File: config.mk
export PLATFORM = asap7
export DESIGN_NAME = multicycle_controller
export DESIGN_NICKNAME = d
export VERILOG_FILES = /design/src/rtl/multicycle_controller.sv
export SDC_FILE = /design/constraint.sdc
export NUM_CORES = 1
export LEC_CHECK = 0
export ABC_AREA = 1
export BUFFER_PORTS_ARGS = -buffer_cell BUFx2_ASAP7_75t_R
export CAP_MARGIN = 20
export CORE_UTILIZATION = 25
export CORNER = BC
export DETAILED_ROUTE_END_ITERATION = 16
export GPL_ROUTABILITY_DRIVEN = 0
export GPL_TIMING_DRIVEN = 0
export SKIP_CTS_REPAIR_TIMING = 1
export SYNTH_ARGS = -nofsm -noshare
export SYNTH_HDL_FRONTEND = slang
export SYNTH_SLANG_ARGS = --single-unit
File: constraint.sdc
# times in ps, capacitances in fF
create_clock -name clk -period 220 [get_ports clk]
set_input_delay 0 -clock clk [delete_from_list [all_inputs] [get_ports clk]]
set_output_delay 0 -clock clk [all_outputs]
set_load 2 [all_outputs]
File: src/rtl/multicycle_controller.sv
// multicycle_controller: multi-cycle RISC-V control FSM with memory wait timeout and retire counter
module multicycle_controller #(
  parameter int MEM_TIMEOUT = 15,
  parameter bit BRANCH_EN = 1'b1,
  parameter int CNT_WIDTH = 32
) (
  input  logic                 clk,
  input  logic                 reset_n,
  input  logic [6:0]           Opcode,
  input  logic                 Zero,
  input  logic                 MemReady,
  output logic                 PCWrite,
  output logic                 IRWrite,
  output logic                 IorD,
  output logic [1:0]           ALUSrcA,
  output logic [1:0]           ALUSrcB,
  output logic [1:0]           ALUOp,
  output logic                 PCSrc,
  output logic                 MemtoReg,
  output logic                 RegWrite,
  output logic                 MemRead,
  output logic                 MemWrite,
  output logic                 Fault,
  output logic [3:0]           State,
  output logic [CNT_WIDTH-1:0] Retired
);
  localparam int WW = MEM_TIMEOUT > 0 ? $clog2(MEM_TIMEOUT + 1) : 1;
  localparam logic [3:0] FETCH = 4'd0, DECODE = 4'd1, EXEC_R = 4'd2, EXEC_I = 4'd3,
                         MEM_ADDR = 4'd4, MEM_READ = 4'd5, MEM_WRITE = 4'd6, WB_ALU = 4'd7,
                         WB_MEM = 4'd8, BRANCH = 4'd9, FAULT = 4'd10;
  localparam logic [6:0] OP_R = 7'b0110011, OP_I = 7'b0010011, OP_LW = 7'b0000011,
                         OP_SW = 7'b0100011, OP_BEQ = 7'b1100011;
  logic [3:0]    state, nxt;
  logic [WW-1:0] wcnt;
  logic          wait_st, expired;
  assign wait_st = state == FETCH || state == MEM_READ || state == MEM_WRITE;
  assign expired = MEM_TIMEOUT != 0 && !MemReady && wcnt == WW'(MEM_TIMEOUT);
  assign State = state;
  always_ff @(posedge clk or negedge reset_n) begin
    if (!reset_n) begin
      state   <= FETCH;
      wcnt    <= '0;
      Retired <= '0;
    end else begin
      state <= nxt;
      // the counter only survives while we stay parked in a wait state
      wcnt  <= (wait_st && nxt == state) ? wcnt + 1'b1 : '0;
      if (nxt == FETCH && state != FETCH) Retired <= Retired + 1'b1;
    end
  end
  always_comb begin
    nxt = FAULT;
    case (state)
      FETCH:          nxt = MemReady ? DECODE : expired ? FAULT : FETCH;
      DECODE:         nxt = Opcode == OP_R ? EXEC_R :
                            Opcode == OP_I ? EXEC_I :
                            (Opcode == OP_LW || Opcode == OP_SW) ? MEM_ADDR :
                            (BRANCH_EN && Opcode == OP_BEQ) ? BRANCH : FAULT;
      EXEC_R, EXEC_I: nxt = WB_ALU;
      MEM_ADDR:       nxt = Opcode == OP_LW ? MEM_READ : MEM_WRITE;
      MEM_READ:       nxt = MemReady ? WB_MEM : expired ? FAULT : MEM_READ;
      MEM_WRITE:      nxt = MemReady ? FETCH : expired ? FAULT : MEM_WRITE;
      WB_ALU, WB_MEM, BRANCH: nxt = FETCH;
      default:        nxt = FAULT;
    endcase
  end
  always_comb begin
    {PCWrite, IRWrite, IorD, PCSrc, MemtoReg, RegWrite, MemRead, MemWrite, Fault} = '0;
    ALUSrcA = 2'b00;
    ALUSrcB = 2'b00;
    ALUOp   = 2'b00;
    case (state)
      FETCH:     begin MemRead = 1'b1; ALUSrcB = 2'b01; IRWrite = MemReady; PCWrite = MemReady; end
      DECODE:    ALUSrcB = 2'b10;
      EXEC_R:    begin ALUSrcA = 2'b01; ALUOp = 2'b10; end
      EXEC_I:    begin ALUSrcA = 2'b01; ALUSrcB = 2'b10; ALUOp = 2'b10; end
      MEM_ADDR:  begin ALUSrcA = 2'b01; ALUSrcB = 2'b10; end
      MEM_READ:  begin MemRead = 1'b1; IorD = 1'b1; end
      MEM_WRITE: begin MemWrite = 1'b1; IorD = 1'b1; end
      WB_ALU:    RegWrite = 1'b1;
      WB_MEM:    begin RegWrite = 1'b1; MemtoReg = 1'b1; end
      BRANCH:    begin ALUSrcA = 2'b01; ALUOp = 2'b01; PCSrc = 1'b1; PCWrite = Zero; end
      FAULT:     Fault = 1'b1;
      default:   ;
    endcase
    // strobes are held off while reset is asserted, even though state already reads FETCH
    if (!reset_n) {PCWrite, IRWrite, RegWrite, MemRead, MemWrite} = '0;
  end
endmodule

==> results.toml, run 1 <==
[finish]
antennaDiodeCount = 0
drive_gt1_share_pct = 36.2
area_delta_synth_final_pct = 27.4
layout.cells.non_filler = 567
mostFrequentLayoutCell = "BUFx2"
layout.area.seq_sq_um = 15.2
fill_cells = 876
multiInputGateArea_sq_um = 27.1
finish.utilization_pct = 32.6
nNetsFinal = 479
final_cell_mix = "67 x BUFx2, 53 x INVx1, 50 x OAI21x1"

[setup_path]
cpMaxStageDelayCell = "DFFASRHQNx1"
endpoint_kind = "flip-flop"
crit_family = "simple AND/OR/NAND/NOR gates"
slowest_delay_ps = 51
crit_type = "flip-flop to flip-flop"
path_cells = "BUFx3, NAND2x2, NOR2x2, INVx2, OA21x2, OAI21x1, NOR3x1, NAND2x2, NOR2x2, INVx3, BUFx6f, OAI21x1"
worstSetupStartpointType = "flip-flop"
crit_buf_inv = 4
required_ps = 249
cp_max_fo = 6
cp.arrival_ps = 276

[placed_design]
post-place-ws_ps = -39.5
dp_hpwl_um = 735
numPlacedInstances = 542
io_buffers = 60

[synth]
synth.ff_latch_count = 40
synth-async-reset-ratio_pct = 100
ys.warnings.count = 1
ys_seq_area_share_pct = 33.3
synthCells = 345
synth.avg_cell_area_sq_um = 0.132
synth.distinct_cells = 33
synth_area_sq_um = 45.5
synthFlopType = "DFFASRHQNx1"

[sta]
fmax_mhz = 4060
finalCriticalPeriod_ps = 247
fin_skew_ps = 2.51
setup_violations = 37
finalHoldViolations = 1
rsz0062_at_grt = "yes"
tns_ps = -789
period_share_pct = 112
slew-limit-headroom_pct = 56.6
max_slew.worst_pin.slew_ps = 139
hold_ws_ps = -0.245
post-route-worst-setup-slack_ps = -26.6
slew_violations = 0

[routing]
vias = 3237
drtAntennaViolNets = 0
drc_errors = 0
detail_route.wl_per_cell_um = 1.67
drt_first_iter_violations = 55
drt-pass1-iter-count = 4
via_per_inst = 5.71
wl_um = 946

[clock_tree]
cts_tree = "done"
cts_htree_levels = 2
root_buffer = "BUFx4"
numCtsBuffers = 5
max-clock-path-buffers = 2
clkTransAtPathRegs_ps = 18
clock_sinks = 40
clock_latency_ps = 43

[die]
pin_count = 62
dieArea_sq_um = 240
fp-row-count = 49
dieHeight_um = 15.5
placeableCoreArea_sq_um = 178
initial_core_util_pct = 25.6
die_w_um = 15.5

[global_routing]
grt_pass1_vias = 3172
grt-ovfl-total = 0
grt_pass1_wl_mm = 1.50
grt.total_usage_pct = 4.80
grt_max_degree = 46

[run]
drv_cap = 0

[hold_path]
holdCritPathClass = "input pin to asynchronous set/reset pin"

[power_and_ir_drop]
power_leakage_nw = 31.6
pwr_density_cell_nw_per_um2 = 33400
max-vdd-ir-drop_v = 0.00678

[status]
violations = "hold timing, setup timing"
status = "complete, but fails checks"
[cell usage after synthesis (6+ instances only)]
master,n,share of area [%]
INVx1,55,5.3
NAND2x2,6,1.9
OAI21x1,50,13
NAND2x1,41,7.9
DFFASRHQNx1,40,33
NOR3x1,9,3.2
NAND3x1,7,2.5
AND3x1,7,1.3
OR4x1,8,1.8
NOR2x1,37,7.1
XOR2x2,31,11
AND4x1,6,1.3
[worst reg2reg max path, delay by kind of cell, from the launching register on]
family | cells | stage delay (ps)
simple gates | 5 | 82
buf+inv | 4 | 62
flops | 1 | 51
compound gates | 3 | 39
[worst paths after layout]
check,from,to,slack (ps),cells after the start
min reg2reg,Retired[2],Retired[2],38,1
max in group asynchronous,reset_n,Retired[2],162,4
min in group clk,Opcode[4],State[2],3,5
max reg2reg,State[2],Retired[31],-27,12
min,reset_n,Retired[12],-0.2,3
max,State[2],Retired[31],-27,12
[where the power goes]
part           switching (mW)  leakage, nW  internal, mW  total (mW)
Combinational           0.755         26.6         0.545        1.30
Clock                  0.0935        0.734        0.0976       0.191
Sequential              0.107         4.23         0.341       0.447
[metal layers]
metal	track usage (%)	wire [um]	vias to the layer above
M4	1.82	79	32
M2	10.2	369	1788
M6	0	0	0
M1	-	-	1285
M3	9.84	474	132
M7	0	0	-
M5	1.47	24	0
[layout make-up]
class                   instances  area share [%]
inverters                      60            4.85
tie cells                      41            3.09
clock inverters                 1           0.126
clock buffers                   7            1.48
well taps                      98            4.92
repair buffers                 77            10.4
flip-flops and latches         40            26.1
multi-input cells             231            46.7
plain buffers                  12            2.39
[state kept, by name (all words and copies together), names as in the netlist]
register	flops
Retired	32
State	4
wcnt	4
[through the flow]
stage	power [mW]	instance area, sq um
floorplan	1.39	47.5
CTS	1.82	55.7
global route	2.02	58.0
global placement	1.62	54.8
detailed placement	1.63	54.8
finish	1.94	58.0
[cells by family (layout without fill, tap and decap cells)]
kind of cell,after synthesis,in the layout,synth area share [%]
and+or+nand+nor,136,136,30.4
buffers and inverters,72,157,8.77
AOI/OAI and AO/OA,62,62,15.7
DFF,40,40,33.3
xor gates and xnor gates,33,33,11.7
other,2,41,0.192
(Power assumes the default switching activity.)
==> run 2: changes to the inputs <==
--- a/config.mk
+++ b/config.mk
@@ -8,11 +8,14 @@
 export ABC_AREA = 1
 export BUFFER_PORTS_ARGS = -buffer_cell BUFx2_ASAP7_75t_R
 export CAP_MARGIN = 20
+export CELL_PAD_IN_SITES_DETAIL_PLACEMENT = 2
+export CELL_PAD_IN_SITES_GLOBAL_PLACEMENT = 2
 export CORE_UTILIZATION = 25
 export CORNER = BC
 export DETAILED_ROUTE_END_ITERATION = 16
 export GPL_ROUTABILITY_DRIVEN = 0
 export GPL_TIMING_DRIVEN = 0
+export PLACE_DENSITY_LB_ADDON = 0.1
 export SKIP_CTS_REPAIR_TIMING = 1
 export SYNTH_ARGS = -nofsm -noshare
 export SYNTH_HDL_FRONTEND = slang
==> results.toml, run 2 (synthesis gave the netlist of run 1 again) <==
[status]
status = "complete, but fails checks"
violations = "hold timing, setup timing"

[routing]
dr_wl_m3_um = 526
drtAntennaViolNets = 0
drt-pass1-iter-count = 3
top_layer_used = "M5"
wl_m4_um = 61
detail_route.wl_per_cell_um = 1.91
wl_m2_um = 489
wl_mm = 1.11
drt_first_iter_violations = 25
vias = 3312
via_per_inst = 5.72
drc_errors = 0

[finish]
largest_reg_flops = 32
area_delta_synth_final_pct = 29.5
antennaDiodeCount = 0
fill_cells = 1065
nNetsFinal = 491
multiInputGateArea_sq_um = 26.9
final_cell_mix = "69 x BUFx2, 54 x INVx1, 50 x OAI21x1"
mostFrequentLayoutCell = "BUFx2"
finish.utilization_pct = 33.2
layout.area.seq_sq_um = 15.2
drive_gt1_share_pct = 37.0
largest-register = "Retired"

[die]
dieArea_sq_um = 240
fp-row-count = 49
initial_core_util_pct = 25.6
dieHeight_um = 15.5
die_w_um = 15.5
pin_count = 62
placeableCoreArea_sq_um = 178

[setup_path]
rr_worst_depth = 12
cp.arrival_ps = 275
endpoint_kind = "flip-flop"
cp_max_fo = 10
required_ps = 250
worstSetupStartpointType = "flip-flop"
crit_type = "flip-flop to flip-flop"

[power_and_ir_drop]
power_leakage_nw = 32.8
max-vdd-ir-drop_v = 0.00742
pwr_density_cell_nw_per_um2 = 33800

[clock_tree]
clock_sinks = 40
clock_latency_ps = 43
cts_tree = "done"
clkTransAtPathRegs_ps = 18
root_buffer = "BUFx4"
numCtsBuffers = 5
max-clock-path-buffers = 2
cts_htree_levels = 2

[global_routing]
grt-ovfl-total = 0
grt_pass1_vias = 3424
grt.total_usage_pct = 5.65
grt_pass1_wl_mm = 1.73
grt_max_degree = 46

[sta]
finalCriticalPeriod_ps = 245
slew_violations = 0
hold_ws_ps = -0.276
finalHoldViolations = 2
rsz0062_at_grt = "yes"
slew-limit-headroom_pct = 49.0
fmax_mhz = 4080
max_slew.worst_pin.slew_ps = 163
period_share_pct = 111
fin_skew_ps = 2.39
setup_violations = 35
post-route-worst-setup-slack_ps = -25.0

[placed_design]
post-place-ws_ps = -42.7
io_buffers = 60
dp_hpwl_um = 829

[run]
drv_cap = 0

[hold_path]
holdCritPathClass = "input pin to asynchronous set/reset pin"
## run 2: cell types whose count changed in the layout (fill, tap and decap cells not counted), sizes merged
cell,change
BUF,+13
INV,-1
## run 2: worst paths after layout
check / startpoint / slack, ps / endpoint
max in group asynchronous: reset_n / 192 / Retired[11]
setup reg to reg: State[2] / -25 / Retired[5]
setup / recovery: State[2] / -25 / Retired[5]
hold reg to reg: Retired[2] / 38 / Retired[2]
min in group clk: Opcode[1] / 5 / State[1]
hold / removal: reset_n / -0.3 / Retired[0]
## run 2: power by group
part	switching, mW	leakage (nW)	internal [mW]
sequential	0.108	4.23	0.341
combinational	0.758	27.9	0.604
clock	0.0944	0.620	0.0865
total	0.961	32.8	1.03
## run 2: final cells by class
| cell class | instances | area share (%) |
|---|---|---|
| Multi-Input combinational cell | 231 | 45.6 |
| Sequential cell | 40 | 25.7 |
| Timing Repair Buffer | 89 | 12.2 |
| Tap cell | 98 | 4.85 |
| Inverter | 60 | 4.72 |
| Tie cell | 41 | 3.04 |
| Buffer | 12 | 2.50 |
| Clock buffer | 8 | 1.41 |
## run 2: metal layers
layer / track usage, % / up-vias
M1: - / 1310
M2: 12.8 / 1872
M3: 11.1 / 103
M4: 2.13 / 27
M5: 1.60 / 0
M6: 0 / 0
M7: 0 / -
## run 2: critical path, cell delays in order (launching register included)
cell and delay, ps:
DFFASRHQNx1 53, BUFx6f 19, NAND2x2 16, NOR2x2 16, BUFx3 17, NOR2x2 8, OAI21x1 11, NOR3x1 15
NAND2x2 10, NOR2x2 20, BUFx6f 23, NAND2x1 10, OAI21x1 6
## run 2: metrics by stage
step	instances	power [mW]	cell area, sq um	hold slack (ps)	TNS (ps)
5_1_grt	579	2.09	59.0	2.27	-1110
2_1_floorplan	384	1.39	47.5	-16.9	-625
3_5_place_dp	542	1.65	54.8	38.3	-1296
6_report	579	1.99	59.0	-0.276	-718
3_3_place_gp	542	1.64	54.8	38.2	-1313
4_1_cts	550	1.83	55.6	-10.1	-1439
